[config.mk]
export PLATFORM = ihp-sg13g2
export DESIGN_NAME = bus_cycle_ctrl_flat
export DESIGN_NICKNAME = d
export VERILOG_FILES = /design/src/rtl/bus_cycle_ctrl_if.sv /design/src/rtl/bus_cycle_ctrl.sv /design/src/flat_wrapper.sv
export SDC_FILE = /design/constraint.sdc
export NUM_CORES = 1
export LEC_CHECK = 0
export ABC_AREA = 1
export BUFFER_PORTS_ARGS = -buffer_cell sg13g2_buf_2
export CAP_MARGIN = 5
export CORE_ASPECT_RATIO = 1.4
export CORE_MARGIN = 22
export CORE_UTILIZATION = 29
export CTS_BUF_LIST = sg13g2_buf_16
export DETAILED_ROUTE_END_ITERATION = 10
export SETUP_SLACK_MARGIN = 0.05
export SYNTH_ARGS = -nofsm -noshare
export SYNTH_HDL_FRONTEND = slang
export SYNTH_SLANG_ARGS = --single-unit
[constraint.sdc]
create_clock -name phi1 -period 2.85 [get_ports phi1]
set_input_delay 0.57 -clock phi1 [delete_from_list [all_inputs] [get_ports phi1]]
set_output_delay 0.57 -clock phi1 [all_outputs]
set_load 0.02 [all_outputs]
[src/rtl/bus_cycle_ctrl_if.sv]
// Request-side and 8085 pin-side signals of the bus cycle controller.
// slave is the controller's view; master is the sequencer/pin-driver view.
interface bus_cycle_ctrl_if #(
  parameter int unsigned ADDR_W = 16,
  parameter int unsigned DATA_W = 8
);
  logic              cyc_req;
  logic [2:0]        cyc_type;
  logic              cyc_long;
  logic [ADDR_W-1:0] cyc_addr;
  logic [DATA_W-1:0] cyc_wdata;
  logic              cyc_ack;
  logic              cyc_done;
  logic [DATA_W-1:0] rd_data;
  logic              rd_valid;
  logic              bus_err;
  logic              busy;
  logic [DATA_W-1:0] ad_in;
  logic [DATA_W-1:0] ad_out;
  logic              ad_oe;
  logic [ADDR_W-9:0] a_hi;
  logic              ctrl_oe;
  logic              ALE;
  logic              RDn;
  logic              WRn;
  logic              IOMn;
  logic              S1;
  logic              S0;
  logic              ready;
  logic              hold;
  logic              hlda;
  logic [3:0]        t_state;

  modport slave (
    input  cyc_req, cyc_type, cyc_long, cyc_addr, cyc_wdata, ad_in, ready, hold,
    output cyc_ack, cyc_done, rd_data, rd_valid, bus_err, busy, ad_out, ad_oe,
           a_hi, ctrl_oe, ALE, RDn, WRn, IOMn, S1, S0, hlda, t_state
  );

  modport master (
    output cyc_req, cyc_type, cyc_long, cyc_addr, cyc_wdata, ad_in, ready, hold,
    input  cyc_ack, cyc_done, rd_data, rd_valid, bus_err, busy, ad_out, ad_oe,
           a_hi, ctrl_oe, ALE, RDn, WRn, IOMn, S1, S0, hlda, t_state
  );
endinterface

[src/rtl/bus_cycle_ctrl.sv]
// 8085 external bus sequencer: one machine cycle per request, one T-state per
// phi1 clock, with ready wait states and hold/hlda arbitration.
module bus_cycle_ctrl #(
  parameter int unsigned ADDR_W   = 16,
  parameter int unsigned DATA_W   = 8,
  parameter int unsigned MAX_WAIT = 0
) (
  input  logic phi1,
  input  logic reset,
  bus_cycle_ctrl_if.slave bus
);

  localparam int unsigned W_CNT = (MAX_WAIT > 0) ? $clog2(MAX_WAIT + 1) : 1;

  typedef enum logic [3:0] {
    TIDLE = 4'd0, T1 = 4'd1, T2 = 4'd2, TW = 4'd3, T3 = 4'd4,
    T4 = 4'd5, T5 = 4'd6, T6 = 4'd7, THOLD = 4'd8
  } tstate_e;

  typedef enum logic [2:0] {
    CYC_OPF = 3'd0, CYC_MRD = 3'd1, CYC_MWR = 3'd2, CYC_IORD = 3'd3, CYC_IOWR = 3'd4
  } cyc_e;

  function automatic logic [2:0] status_of(input cyc_e t);
    case (t)
      CYC_OPF:  status_of = 3'b011;
      CYC_MRD:  status_of = 3'b010;
      CYC_MWR:  status_of = 3'b001;
      CYC_IORD: status_of = 3'b110;
      CYC_IOWR: status_of = 3'b101;
      default:  status_of = 3'b000;
    endcase
  endfunction

  tstate_e           r_state, w_state;
  logic              r_pend, w_pend;
  logic              r_hold_go, w_hold_go;
  cyc_e              r_p_type, w_p_type;
  logic              r_p_long, w_p_long;
  logic [ADDR_W-1:0] r_p_addr, w_p_addr;
  logic [DATA_W-1:0] r_p_wdata, w_p_wdata;
  cyc_e              r_type, w_type;
  logic              r_long, w_long;
  logic [DATA_W-1:0] r_wdata, w_wdata;
  logic [W_CNT-1:0]  r_wcnt, w_wcnt;
  logic              r_err, w_err;

  logic              r_ack, w_ack, r_done, w_done, r_rdv, w_rdv, r_berr, w_berr;
  logic              r_busy, w_busy, r_ale, w_ale, r_rdn, w_rdn, r_wrn, w_wrn;
  logic              r_ad_oe, w_ad_oe, r_ctrl_oe, w_ctrl_oe, r_hlda, w_hlda;
  logic [2:0]        r_stat, w_stat;
  logic [DATA_W-1:0] r_ad_out, w_ad_out, r_rd_data, w_rd_data;
  logic [ADDR_W-9:0] r_a_hi, w_a_hi;

  logic w_fin_exit, w_fin_entry, w_accept, w_is_rd, w_timeout;

  always_comb begin
    w_state   = r_state;   w_pend    = r_pend;    w_hold_go = r_hold_go;
    w_p_type  = r_p_type;  w_p_long  = r_p_long;  w_p_addr  = r_p_addr;
    w_p_wdata = r_p_wdata; w_type    = r_type;    w_long    = r_long;
    w_wdata   = r_wdata;   w_wcnt    = r_wcnt;    w_err     = r_err;
    w_ack = 1'b0; w_done = 1'b0; w_rdv = 1'b0; w_berr = 1'b0;
    w_ale = r_ale; w_rdn = r_rdn; w_wrn = r_wrn; w_ad_oe = r_ad_oe;
    w_ctrl_oe = r_ctrl_oe; w_hlda = r_hlda; w_stat = r_stat;
    w_ad_out = r_ad_out; w_a_hi = r_a_hi; w_rd_data = r_rd_data;
    w_fin_exit = 1'b0; w_fin_entry = 1'b0; w_accept = 1'b0;
    w_is_rd    = (r_type != CYC_MWR) && (r_type != CYC_IOWR);
    w_timeout  = (MAX_WAIT > 0) && (r_wcnt == W_CNT'(MAX_WAIT));

    unique case (r_state)
      TIDLE: begin
        if (r_pend)        w_state = T1;
        else if (bus.hold) w_state = THOLD;
        else               w_accept = 1'b1;
      end
      T1: w_state = T2;
      T2, TW: begin
        if (bus.ready) begin
          w_state = T3;
        end else if (r_state == TW && w_timeout) begin
          w_state = T3;
          w_err   = 1'b1;
        end else begin
          w_state = TW;
          w_wcnt  = r_wcnt + W_CNT'(1);
        end
      end
      T3: begin
        if (w_is_rd) begin
          w_rdv     = 1'b1;
          w_rd_data = bus.ad_in;
        end
        if (r_type == CYC_OPF) w_state = T4;
        else                   w_fin_exit = 1'b1;
      end
      T4: begin
        if (r_long) w_state = T5;
        else        w_fin_exit = 1'b1;
      end
      T5: w_state = T6;
      T6: w_fin_exit = 1'b1;
      THOLD: begin
        if (!bus.hold) w_state = TIDLE;
      end
      default: w_state = TIDLE;
    endcase

    if (w_fin_exit) begin
      w_hold_go = 1'b0;
      w_state   = r_pend ? T1 : (r_hold_go ? THOLD : TIDLE);
    end

    // The acceptance decision is registered on the edge entering the final
    // T-state, so cyc_ack is visible during that state and T1 follows directly.
    w_fin_entry = (w_state == T3 && r_type != CYC_OPF) ||
                  (w_state == T4 && !r_long) || (w_state == T6);
    if (w_fin_entry) begin
      w_done = 1'b1;
      w_berr = w_err;
      if (bus.hold) w_hold_go = 1'b1;
      else          w_accept  = 1'b1;
    end

    if (w_accept && bus.cyc_req && bus.cyc_type <= 3'd4) begin
      w_ack     = 1'b1;
      w_pend    = 1'b1;
      w_p_type  = cyc_e'(bus.cyc_type);
      w_p_long  = bus.cyc_long;
      w_p_addr  = bus.cyc_addr;
      w_p_wdata = bus.cyc_wdata;
    end

    unique case (w_state)
      TIDLE: begin
        w_ale = 1'b0; w_rdn = 1'b1; w_wrn = 1'b1; w_ad_oe = 1'b0;
        w_ctrl_oe = 1'b1; w_hlda = 1'b0; w_stat = 3'b000;
      end
      T1: begin
        w_pend  = 1'b0;
        w_type  = r_p_type; w_long = r_p_long; w_wdata = r_p_wdata;
        w_wcnt  = '0;       w_err  = 1'b0;
        w_ale   = 1'b1; w_rdn = 1'b1; w_wrn = 1'b1; w_ad_oe = 1'b1;
        w_ad_out = r_p_addr[7:0];
        w_a_hi   = r_p_addr[ADDR_W-1:8];
        w_stat   = status_of(r_p_type);
      end
      T2: begin
        w_ale = 1'b0;
        if (w_is_rd) begin
          w_rdn = 1'b0; w_ad_oe = 1'b0;
        end else begin
          w_wrn = 1'b0; w_ad_out = r_wdata; w_ad_oe = 1'b1;
        end
      end
      TW, T3: ;
      T4, T5, T6: begin
        w_rdn = 1'b1; w_wrn = 1'b1; w_ad_oe = 1'b0;
      end
      THOLD: begin
        w_hlda = 1'b1; w_ctrl_oe = 1'b0; w_ad_oe = 1'b0; w_ale = 1'b0;
        w_rdn = 1'b1; w_wrn = 1'b1;
      end
      default: ;
    endcase

    w_busy = (w_state != TIDLE) && (w_state != THOLD);
  end

  always_ff @(posedge phi1) begin
    if (reset) begin
      r_state <= TIDLE; r_pend <= 1'b0; r_hold_go <= 1'b0;
      r_p_type <= CYC_OPF; r_p_long <= 1'b0; r_p_addr <= '0; r_p_wdata <= '0;
      r_type <= CYC_OPF; r_long <= 1'b0; r_wdata <= '0; r_wcnt <= '0; r_err <= 1'b0;
      r_ack <= 1'b0; r_done <= 1'b0; r_rdv <= 1'b0; r_berr <= 1'b0; r_busy <= 1'b0;
      r_ale <= 1'b0; r_rdn <= 1'b1; r_wrn <= 1'b1; r_ad_oe <= 1'b0;
      r_ctrl_oe <= 1'b1; r_hlda <= 1'b0; r_stat <= 3'b000;
      r_ad_out <= '0; r_a_hi <= '0; r_rd_data <= '0;
    end else begin
      r_state <= w_state; r_pend <= w_pend; r_hold_go <= w_hold_go;
      r_p_type <= w_p_type; r_p_long <= w_p_long; r_p_addr <= w_p_addr;
      r_p_wdata <= w_p_wdata; r_type <= w_type; r_long <= w_long;
      r_wdata <= w_wdata; r_wcnt <= w_wcnt; r_err <= w_err;
      r_ack <= w_ack; r_done <= w_done; r_rdv <= w_rdv; r_berr <= w_berr;
      r_busy <= w_busy; r_ale <= w_ale; r_rdn <= w_rdn; r_wrn <= w_wrn;
      r_ad_oe <= w_ad_oe; r_ctrl_oe <= w_ctrl_oe; r_hlda <= w_hlda;
      r_stat <= w_stat; r_ad_out <= w_ad_out; r_a_hi <= w_a_hi;
      r_rd_data <= w_rd_data;
    end
  end

  assign bus.cyc_ack  = r_ack;
  assign bus.cyc_done = r_done;
  assign bus.rd_data  = r_rd_data;
  assign bus.rd_valid = r_rdv;
  assign bus.bus_err  = r_berr;
  assign bus.busy     = r_busy;
  assign bus.ad_out   = r_ad_out;
  assign bus.ad_oe    = r_ad_oe;
  assign bus.a_hi     = r_a_hi;
  assign bus.ctrl_oe  = r_ctrl_oe;
  assign bus.ALE      = r_ale;
  assign bus.RDn      = r_rdn;
  assign bus.WRn      = r_wrn;
  assign bus.IOMn     = r_stat[2];
  assign bus.S1       = r_stat[1];
  assign bus.S0       = r_stat[0];
  assign bus.hlda     = r_hlda;
  assign bus.t_state  = r_state;

endmodule

[src/flat_wrapper.sv]
// flat-port wrapper written by rule: the top's interface ports become plain ports
module bus_cycle_ctrl_flat 
#(
  parameter int unsigned ADDR_W   = 16,
  parameter int unsigned DATA_W   = 8,
  parameter int unsigned MAX_WAIT = 0
)
  (phi1, reset, bus_cyc_req, bus_cyc_type, bus_cyc_long, bus_cyc_addr, bus_cyc_wdata, bus_ad_in, bus_ready, bus_hold, bus_cyc_ack, bus_cyc_done, bus_rd_data, bus_rd_valid, bus_bus_err, bus_busy, bus_ad_out, bus_ad_oe, bus_a_hi, bus_ctrl_oe, bus_ALE, bus_RDn, bus_WRn, bus_IOMn, bus_S1, bus_S0, bus_hlda, bus_t_state);
  bus_cycle_ctrl_if #(.ADDR_W(ADDR_W), .DATA_W(DATA_W)) bus_i ();
  input  logic phi1;
  input  logic reset;
  input wire logic [$bits(bus_i.cyc_req)-1:0] bus_cyc_req;
  input wire logic [$bits(bus_i.cyc_type)-1:0] bus_cyc_type;
  input wire logic [$bits(bus_i.cyc_long)-1:0] bus_cyc_long;
  input wire logic [$bits(bus_i.cyc_addr)-1:0] bus_cyc_addr;
  input wire logic [$bits(bus_i.cyc_wdata)-1:0] bus_cyc_wdata;
  input wire logic [$bits(bus_i.ad_in)-1:0] bus_ad_in;
  input wire logic [$bits(bus_i.ready)-1:0] bus_ready;
  input wire logic [$bits(bus_i.hold)-1:0] bus_hold;
  output wire logic [$bits(bus_i.cyc_ack)-1:0] bus_cyc_ack;
  output wire logic [$bits(bus_i.cyc_done)-1:0] bus_cyc_done;
  output wire logic [$bits(bus_i.rd_data)-1:0] bus_rd_data;
  output wire logic [$bits(bus_i.rd_valid)-1:0] bus_rd_valid;
  output wire logic [$bits(bus_i.bus_err)-1:0] bus_bus_err;
  output wire logic [$bits(bus_i.busy)-1:0] bus_busy;
  output wire logic [$bits(bus_i.ad_out)-1:0] bus_ad_out;
  output wire logic [$bits(bus_i.ad_oe)-1:0] bus_ad_oe;
  output wire logic [$bits(bus_i.a_hi)-1:0] bus_a_hi;
  output wire logic [$bits(bus_i.ctrl_oe)-1:0] bus_ctrl_oe;
  output wire logic [$bits(bus_i.ALE)-1:0] bus_ALE;
  output wire logic [$bits(bus_i.RDn)-1:0] bus_RDn;
  output wire logic [$bits(bus_i.WRn)-1:0] bus_WRn;
  output wire logic [$bits(bus_i.IOMn)-1:0] bus_IOMn;
  output wire logic [$bits(bus_i.S1)-1:0] bus_S1;
  output wire logic [$bits(bus_i.S0)-1:0] bus_S0;
  output wire logic [$bits(bus_i.hlda)-1:0] bus_hlda;
  output wire logic [$bits(bus_i.t_state)-1:0] bus_t_state;
  assign bus_i.cyc_req = bus_cyc_req;
  assign bus_i.cyc_type = bus_cyc_type;
  assign bus_i.cyc_long = bus_cyc_long;
  assign bus_i.cyc_addr = bus_cyc_addr;
  assign bus_i.cyc_wdata = bus_cyc_wdata;
  assign bus_i.ad_in = bus_ad_in;
  assign bus_i.ready = bus_ready;
  assign bus_i.hold = bus_hold;
  assign bus_cyc_ack = bus_i.cyc_ack;
  assign bus_cyc_done = bus_i.cyc_done;
  assign bus_rd_data = bus_i.rd_data;
  assign bus_rd_valid = bus_i.rd_valid;
  assign bus_bus_err = bus_i.bus_err;
  assign bus_busy = bus_i.busy;
  assign bus_ad_out = bus_i.ad_out;
  assign bus_ad_oe = bus_i.ad_oe;
  assign bus_a_hi = bus_i.a_hi;
  assign bus_ctrl_oe = bus_i.ctrl_oe;
  assign bus_ALE = bus_i.ALE;
  assign bus_RDn = bus_i.RDn;
  assign bus_WRn = bus_i.WRn;
  assign bus_IOMn = bus_i.IOMn;
  assign bus_S1 = bus_i.S1;
  assign bus_S0 = bus_i.S0;
  assign bus_hlda = bus_i.hlda;
  assign bus_t_state = bus_i.t_state;
  bus_cycle_ctrl #(.ADDR_W(ADDR_W), .DATA_W(DATA_W), .MAX_WAIT(MAX_WAIT)) u_core (.phi1(phi1), .reset(reset), .bus(bus_i));
endmodule
==> impl_metrics.tcl, run 1 <==
set metrics [dict create \
    outcome "complete, but fails checks" \
    violations "max-fanout violations" \
    slew_headroom_pct 89.7 \
    clkTransAtPathRegs_ps 20 \
    finish.instance_area_um2 9140 \
    path_max_fanout 8 \
    ys_seq_area_share_pct 58.0 \
    synth_area_leader_cell "dfrbpq_1" \
    start_util_pct 29.5 \
    ff2ff_path_depth 13 \
    fin_nets 665 \
    drv_fanout 1 \
    period_share_pct 60.2 \
    regToRegStartpoint "u_core.bus.t_state[2]" \
    end_kind "flip-flop" \
    core_area_um2 23800 \
    cp_slowest_stage_delay_ps 220 \
    viasPerCell 4.79 \
    clkPwrFrac_pct 39.6 \
    insertion_delay_ps 210 \
    drt-wirelength-per-cell_um 21.2 \
    vdd_drop_max_uv 8590 \
    min_period_ps 1720 \
    finalWirelength_um 13500 \
    synth_seq_cells 83 \
    syn2layout_area_growth_pct 30.4 \
    arrival_ps 1800 \
    route.metal3.wl_um 5910 \
    fp.dieH_um 228 \
    setup_tns_ps 0 \
    required_ps 2930 \
    p_sw_mw 0.546 \
    cts_resized 0 \
    hold_end "u_core.bus.rd_data[5]" \
    synthCells 435 \
    netlist.area_leader.share_pct 58.0 \
    yosysUniqueCellTypes 25 \
    grt_pass1_vias 3167 \
    finClkSkew_ps 5.35 \
    track_usage_pct 4.73 \
    syn_avg_cell_area_um2 16.1 \
    cts_root_buf "buf_16" \
    sequentialPowerShare_pct 53.3 \
    power.static_leakage_nw 950 \
    die_x_um 175 \
    r2r-end "u_core.r_p_wdata[0]" \
    max_freq_mhz 582 \
    top_layer_used "Metal4" \
    die-area_um2 40000 \
    tightest_slew_ps 257 \
    grt_pass1_wl_um 20400 \
    clock-sinks 83 \
    cp_common_cell "nand2_1" \
    yosysWarningCount 1 \
    power.share.switching_pct 17.3 \
    hold_violations 0 \
    cp-start-kind "input port" \
    synth_area_leaders "dfrbpq_1 (58%), nor2_1 (7.5%), o21ai_1 (6.1%)" \
    worstSetupPathType "input port to flip-flop" \
    mappedNetlistArea_um2 7010 \
    slowest_stage "nand2_1" \
    drive_gt1_share_pct 21.4 \
    drt_iter0_drc 118 \
    r2r_slack_ps 1170 \
    rsz0062_at_grt "no" \
    power_density_nw_per_um2 346 \
    drtAntennaViolNets 0 \
    rows 48 \
    h-tree-depth 4 \
    crit_start "bus_hold" \
    drtPass1Iterations 4 \
    antenna_found_initial 0 \
    taps 0 \
    numPortBuffers 81 \
    metal2_length_um 7510 \
    cts_tree "built" \
    cts_buffers 17 \
    vias 3041 \
    path_cells "buf_2, inv_1, a21oi_1, nor2_1, nor4_1, nand2_1, nand2_2, nand2_1, buf_1, o21ai_1" \
    hold_depth 2 \
    fillers 1570 \
    placed_cell_area_um2 8300 \
    min_path_type "flip-flop to flip-flop" \
    p_int_mw 2.62 \
    drc 0 \
    grt_start_max_net_pins 17 \
    dp_hpwl_um 11000 \
    setup_violations 0 \
    maxCapViolations 0 \
    worstHoldStart "u_core.bus.rd_data[5]" \
    antennaDiodeCount 0 \
    slew_viol_final 0 \
    boundaryPins 83 \
    cts_hold_buf 0 \
    p_comb_share_pct 7.0 \
    route.metal4.wl_um 64 \
    grt.overflow.total 0 \
    gp_congestion 0.538 \
    clock_path_buffers 2 \
    cts_setup_buffers 0 \
]
[power groups by stage]
stage / clock (mW) / sequential [mW] / combinational (mW)
2_1_floorplan: 0 / 1.71 / 0.136
3_3_place_gp: 0 / 1.70 / 0.223
3_5_place_dp: 0 / 1.70 / 0.225
4_1_cts: 1.27 / 1.69 / 0.226
5_1_grt: 1.32 / 1.69 / 0.253
6_report: 1.25 / 1.69 / 0.223
[placed cells by master, fill, tap and decap left out]
| cell type | synthesis | layout |
|---|---|---|
| nor4_1 | 2 | 2 |
| and2_1 | 1 | 1 |
| tiehi | 1 | 83 |
| nor3_1 | 33 | 33 |
| inv_1 | 50 | 63 |
| nor2b_1 | 11 | 11 |
| buf_1 | 9 | 26 |
| inv_4 | 2 | 2 |
| buf_16 | 0 | 17 |
| nand3b_1 | 1 | 1 |
| nor2_2 | 7 | 7 |
| tielo | 1 | 1 |
| and3_1 | 1 | 1 |
| nand2_1 | 41 | 41 |
| buf_2 | 3 | 81 |
| inv_2 | 1 | 1 |
| nor2_1 | 72 | 72 |
| dfrbpq_1 | 83 | 83 |
| o21ai_1 | 47 | 47 |
| nand2_2 | 28 | 28 |
| a21oi_1 | 18 | 18 |
| nand2b_1 | 3 | 3 |
| a21o_1 | 1 | 1 |
| nand3_1 | 12 | 12 |
[area by class of cell]
class / instances / area (um^2) / area share, %
Tie cell: 84 / 610 / 6.67
Inverter: 53 / 301 / 3.30
Multi-Input combinational cell: 278 / 2400 / 26.2
Timing Repair Buffer: 107 / 924 / 10.1
Clock inverter: 13 / 70.8 / 0.774
Sequential cell: 83 / 4070 / 44.5
Clock buffer: 17 / 771 / 8.44
[cell usage after synthesis]
library cell	count
nor2b_1	11
nor2_2	7
inv_2	1
buf_2	3
a21oi_1	18
nand2_2	28
buf_4	3
inv_4	2
o21ai_1	47
and3_1	1
and2_1	1
tiehi	1
inv_1	50
a21o_1	1
nand2b_1	3
nor4_1	2
nand2_1	41
nand3b_1	1
nand3_1	12
nor3_1	33
buf_8	4
dfrbpq_1	83
buf_1	9
tielo	1
nor2_1	72
[how the worst max path moves through the flow]
stage               cells past startpoint                  end  slack [ps]
floorplan                               9       u_core.bus.ALE        1450
global placement                       10   u_core.bus.a_hi[4]         880
detailed placement                     10        u_core.r_long         910
CTS                                    13  u_core.r_p_wdata[0]        1130
global route                           13  u_core.r_p_wdata[0]         980
finish                                 10   u_core.bus.a_hi[2]        1130
[sequential cells by signal, indices dropped and copies added (netlist names), 3 cells and up]
register and flops:
u_core.bus.a_hi 8, u_core.bus.ad_out 8, u_core.bus.rd_data 8, u_core.bus.t_state 4, u_core.r_p_addr 16, u_core.r_p_type 3, u_core.r_p_wdata 8, u_core.r_stat 3
u_core.r_type 3, u_core.r_wdata 8
[critical path, delay by kind of cell]
kind                   cells  cell delay [ps]
buffers and inverters      3              340
AO/OA/AOI/OAI              2              190
AND/OR/NAND/NOR            5              690
[kinds of logic after synthesis]
group / synth area share [%]
buffers and inverters: 7.59
flip-flops: 58.0
AND/OR/NAND/NOR: 25.6
AO/OA/AOI/OAI: 8.60
other: 0.207
[per-layer routing]
layer,track usage (%),vias up
Metal5,0,-
Metal4,0,0
Metal3,7.45,18
Metal2,12.0,1275
Metal1,-,1748
[metrics by stage]
stage	setup WS (ps)	cells	power (mW)	hold slack [ps]	util [%]
after CTS	1130	635	3.19	286	38.4
after global placement	880	605	1.92	277	34.9
after global routing	985	635	3.26	294	38.4
final	1130	635	3.16	282	38.4
after detailed placement	908	605	1.93	278	34.9
after floorplan	1450	517	1.85	269	-
Power figures use the tool's default switching activity.
==> run 2: changes to the inputs <==
==> constraint.sdc (replaced) <==
create_clock -name phi1 -period 1.7 [get_ports phi1]
set_input_delay 0.34 -clock phi1 [delete_from_list [all_inputs] [get_ports phi1]]
set_output_delay 0.34 -clock phi1 [all_outputs]
set_load 0.02 [all_outputs]
==> impl_metrics.tcl, run 2 (same netlist as run 1, synthesis figures left out) <==
set metrics [dict create \
    outcome "complete, but fails checks" \
    violations "max-fanout violations" \
    setup_tns_ps 0 \
    start_util_pct 29.5 \
    track_usage_pct 4.87 \
    finish.instance_area_um2 9200 \
    power_density_nw_per_um2 578 \
    slew_viol_final 0 \
    clkTransAtPathRegs_ps 20 \
    p_sw_mw 0.919 \
    top_layer_used "Metal4" \
    drive_gt1_share_pct 22.1 \
    grt_pass1_vias 3235 \
    hold_depth 2 \
    grt.overflow.total 0 \
    clock_path_buffers 2 \
    power.static_leakage_nw 950 \
    cts_tree "built" \
    die_x_um 175 \
    rsz0062_at_grt "no" \
    ff_latch_area_um2 4070 \
    setup_violations 0 \
    boundaryPins 83 \
    viasPerCell 4.78 \
    required_ps 1780 \
    largest_reg_flops 16 \
    p_int_mw 4.39 \
    fin_nets 672 \
    cts_buffers 17 \
    h-tree-depth 4 \
    p_comb_share_pct 7.2 \
    drc 0 \
    syn2layout_area_growth_pct 31.3 \
    tightest_slew_ps 234 \
    maxCapViolations 0 \
    final_common_cell "buf_2" \
    min_period_ps 1470 \
    final_cell_mix "buf_2 (87), dfrbpq_1 (83), tiehi (83)" \
    drt-wirelength-per-cell_um 21.2 \
    power.share.switching_pct 17.3 \
    drt_iter0_drc 110 \
    clock-sinks 83 \
    placed_cell_area_um2 8350 \
    dp_hpwl_um 11100 \
    grt_start_max_net_pins 17 \
    cp-start-kind "flip-flop" \
    metal2_length_um 7470 \
    top_register "u_core.r_p_addr" \
    route.metal4.wl_um 193 \
    antennaDiodeCount 0 \
    grt_pass1_wl_um 21100 \
    antenna_found_initial 0 \
    worstSetupPathType "flip-flop to flip-flop" \
    path_max_fanout 8 \
    ff2ff_path_depth 9 \
    rows 48 \
    insertion_delay_ps 220 \
    multi_input_area_um2 2400 \
    fillers 1548 \
    slew_headroom_pct 90.7 \
    end_kind "flip-flop" \
    max_freq_mhz 682 \
    cts_root_buf "buf_16" \
    taps 0 \
    min_path_type "flip-flop to flip-flop" \
    die-area_um2 40000 \
    drtPass1Iterations 4 \
    finClkSkew_ps 5.56 \
    fp.dieH_um 228 \
    vdd_drop_max_uv 6750 \
    numPortBuffers 81 \
    drtAntennaViolNets 0 \
    route.metal3.wl_um 5960 \
    vias 3071 \
    clkPwrFrac_pct 39.6 \
    core_area_um2 23800 \
    period_share_pct 86.2 \
    cts_setup_buffers 0 \
    sequentialPowerShare_pct 53.3 \
    drv_fanout 1 \
    arrival_ps 1550 \
    finalWirelength_um 13600 \
    gp_congestion 0.539 \
    hold_violations 0 \
]
==> run 2: changes by cell type in the layout (fill, tap and decap cells not counted), sizes merged <==
cell  before  now
buf      124  131
==> run 2: final timing paths <==
check	from	end	slack [ps]
max	u_core.bus.t_state[3]	u_core.bus.a_hi[5]	230
min	u_core.r_p_wdata[4]	u_core.r_wdata[4]	280
max reg2reg	u_core.bus.t_state[3]	u_core.bus.a_hi[5]	230
min reg2reg	u_core.r_p_wdata[4]	u_core.r_wdata[4]	280
==> run 2: worst max-delay path, stage by stage, from the launching register on <==
cell and delay [ps]:
dfrbpq_1 270, nor2_2 80, nand2_2 50, nor2_1 50, nor4_1 240, nand2_1 140
nand2_2 110, nand2_1 120, buf_2 160, o21ai_1 110
==> run 2: metrics by stage <==
stage | utilization [%] | power, mW | hold slack, ps | setup slack (ps) | instances
floorplan | - | 3.10 | 269 | 477 | 517
global placement | 35.1 | 3.23 | 275 | 89.8 | 612
detailed placement | 35.1 | 3.23 | 280 | 86.7 | 612
CTS | 38.7 | 5.36 | 278 | 141 | 642
global route | 38.7 | 5.50 | 288 | 57.1 | 642
finish | 38.7 | 5.31 | 282 | 234 | 642
==> run 2: cell type report <==
class	count	area share (%)
Tie cell	84	6.63
Clock buffer	17	8.38
Sequential cell	83	44.2
Multi-Input combinational cell	278	26.0
Inverter	53	3.27
Timing Repair Buffer	114	10.7
Clock inverter	13	0.769
==> run 2: metal layers <==
layer | GRT usage, % | up-vias
Metal1 | - | 1761
Metal2 | 12.4 | 1289
Metal5 | 0 | -
Metal3 | 7.62 | 21
Metal4 | 0 | 0
==> run 2: repair_timing <==
item / CTS / global route
gates resized for setup: 0 / 4
hold buffers: 0 / 0
endpoints found under the setup margin: 0 / 14
==> run 2: power groups by stage <==
stage | Sequential (mW) | Combinational (mW) | Clock, mW
2_1_floorplan | 2.87 | 0.227 | 0
3_3_place_gp | 2.85 | 0.381 | 0
3_5_place_dp | 2.85 | 0.383 | 0
4_1_cts | 2.83 | 0.386 | 2.14
5_1_grt | 2.84 | 0.434 | 2.23
6_report | 2.83 | 0.382 | 2.10
==> run 3: changes to the inputs <==
--- a/config.mk
+++ b/config.mk
@@ -6,7 +6,7 @@
 export NUM_CORES = 1
 export LEC_CHECK = 0
 export ABC_AREA = 1
-export BUFFER_PORTS_ARGS = -buffer_cell sg13g2_buf_2
+export BUFFER_PORTS_ARGS = -buffer_cell sg13g2_buf_4
 export CAP_MARGIN = 5
 export CORE_ASPECT_RATIO = 1.4
 export CORE_MARGIN = 22
==> impl_metrics.tcl, run 3 (same netlist as run 1, synthesis figures left out) <==
set metrics [dict create \
    worstSetupPathType "flip-flop to flip-flop" \
    fin_nets 669 \
    track_usage_pct 5.00 \
    clock_path_buffers 2 \
    drt-wirelength-per-cell_um 22.3 \
    min_period_ps 1500 \
    regToRegStartpoint "u_core.bus.t_state[0]" \
    cp_common_cell "nor2_1" \
    cp_slowest_stage_delay_ps 230 \
    drt_iter0_drc 89 \
    grt.overflow.total 0 \
    setup_tns_ps 0 \
    syn2layout_area_growth_pct 37.5 \
    grt_start_max_net_pins 17 \
    path_cells "nor2_1, nand2_1, nor2_1, nand2_1, and2_1, o21ai_1, nand2_2, buf_1, buf_1, nor2_1, nor3_1" \
    route.metal4.wl_um 148 \
    min_path_type "flip-flop to flip-flop" \
    hold_ws_ps 287 \
    power.static_leakage_nw 942 \
    cts_tree "built" \
    r2r-end "u_core.r_p_wdata[4]" \
    drive_gt1_share_pct 22.2 \
    slew_viol_final 0 \
    drc 0 \
    final_cell_mix "tiehi (83), buf_4 (82), dfrbpq_1 (82)" \
    start_util_pct 29.5 \
    boundaryPins 83 \
    final_common_cell "tiehi" \
    slew_headroom_pct 88.9 \
    drv_fanout 1 \
    finClkSkew_ps 30.9 \
    dp_hpwl_um 11600 \
    antennaDiodeCount 0 \
    tightest_slew_ps 278 \
    finalWirelength_um 14200 \
    ff2ff_path_depth 11 \
    numPortBuffers 81 \
    power_density_nw_per_um2 558 \
    die-area_um2 40000 \
    top_register "u_core.r_p_addr" \
    grt_pass1_vias 3287 \
    end_kind "flip-flop" \
    finish.instance_area_um2 9640 \
    viasPerCell 4.83 \
    hold_violations 0 \
    grt_pass1_wl_um 21900 \
    post-route-util_pct 40.5 \
    hold_depth 2 \
    period_share_pct 88.3 \
    max_freq_mhz 666 \
    die_x_um 175 \
    vdd_drop_max_uv 7800 \
    clock-sinks 83 \
    crit_family "simple AND/OR/NAND/NOR gates" \
    placed_cell_area_um2 8770 \
    fp.dieH_um 228 \
    maxCapViolations 0 \
    core_area_um2 23800 \
    cts_root_buf "buf_16" \
    h-tree-depth 4 \
    metal2_length_um 8130 \
    cts_buffers 17 \
    arrival_ps 1610 \
    antenna_found_initial 0 \
    rows 48 \
    outcome "complete, but fails checks" \
    cp-start-kind "flip-flop" \
    largest_reg_flops 16 \
    gp_congestion 0.541 \
    drtPass1Iterations 4 \
    setup_violations 0 \
    path_max_fanout 8 \
    vias 3084 \
    taps 0 \
    route.metal3.wl_um 5950 \
    clkTransAtPathRegs_ps 30 \
    drtAntennaViolNets 0 \
    cts_hold_buf 0 \
    worstHoldStart "u_core.r_p_addr[8]" \
    required_ps 1810 \
    r2r_slack_ps 200 \
    slowest_stage "dfrbpq_1" \
    hold_end "u_core.bus.a_hi[0]" \
    insertion_delay_ps 230 \
    rsz0062_at_grt "yes" \
    path_buf_inv 2 \
    violations "max-fanout violations" \
]
run 3: cell count changes in the layout (fill, tap and decap cells not counted), sizes merged:
cell  previous run  this run
buf            131       128
run 3: worst max path at each step:
stage	start	depth (start not counted)	end	slack, ps
3_5_place_dp	bus_ready	10	u_core.bus.a_hi[2]	100
4_1_cts	u_core.bus.t_state[2]	12	u_core.r_p_addr[8]	90
2_1_floorplan	u_core.bus.t_state[2]	11	u_core.r_type[1]	480
6_report	u_core.bus.t_state[0]	11	u_core.r_p_wdata[4]	200
3_3_place_gp	bus_hold	10	u_core.bus.a_hi[7]	170
5_1_grt	u_core.bus.t_state[1]	11	u_core.r_p_addr[8]	40
run 3: layer usage:
metal   up-vias  global-route usage [%]  share of wire, %
Metal1     1765                       -                 -
Metal2     1292                    13.2                57
Metal3       27                    7.50                42
Metal4        0                       0               1.0
Metal5        -                       0                 0
run 3: report_power, final:
group	switching, mW	internal, mW
logic	0.238	0.185
registers	0.0472	2.79
clock network	0.657	1.46
run 3: area by class of cell:
cell class	count	area (um^2)
flip-flops and latches	83	4070
clock inverters	13	70.8
multi-input cells	278	2400
fillers	1484	14100
repair buffers	111	1420
tie cells	84	610
inverters	53	301
clock buffers	17	771
run 3: stage by stage:
step	worst slack [ps]	std cells	power (mW)
2_1_floorplan	477	517	3.10
3_3_place_gp	172	606	3.27
3_5_place_dp	101	606	3.28
4_1_cts	89.4	636	5.42
5_1_grt	42.3	639	5.56
6_report	198	639	5.38
run 3: worst reg2reg max path: stages (launching register included):
cell and delay [ps]:
dfrbpq_1 230, nor2_1 150, nand2_1 90, nor2_1 120, nand2_1 70, and2_1 90
o21ai_1 60, nand2_2 150, buf_1 150, buf_1 160, nor2_1 90, nor3_1 50
run 3: repair_timing:
item	in CTS	in global routing
resized for setup	0	4
setup endpoints to repair	0	36
setup buffers	0	3
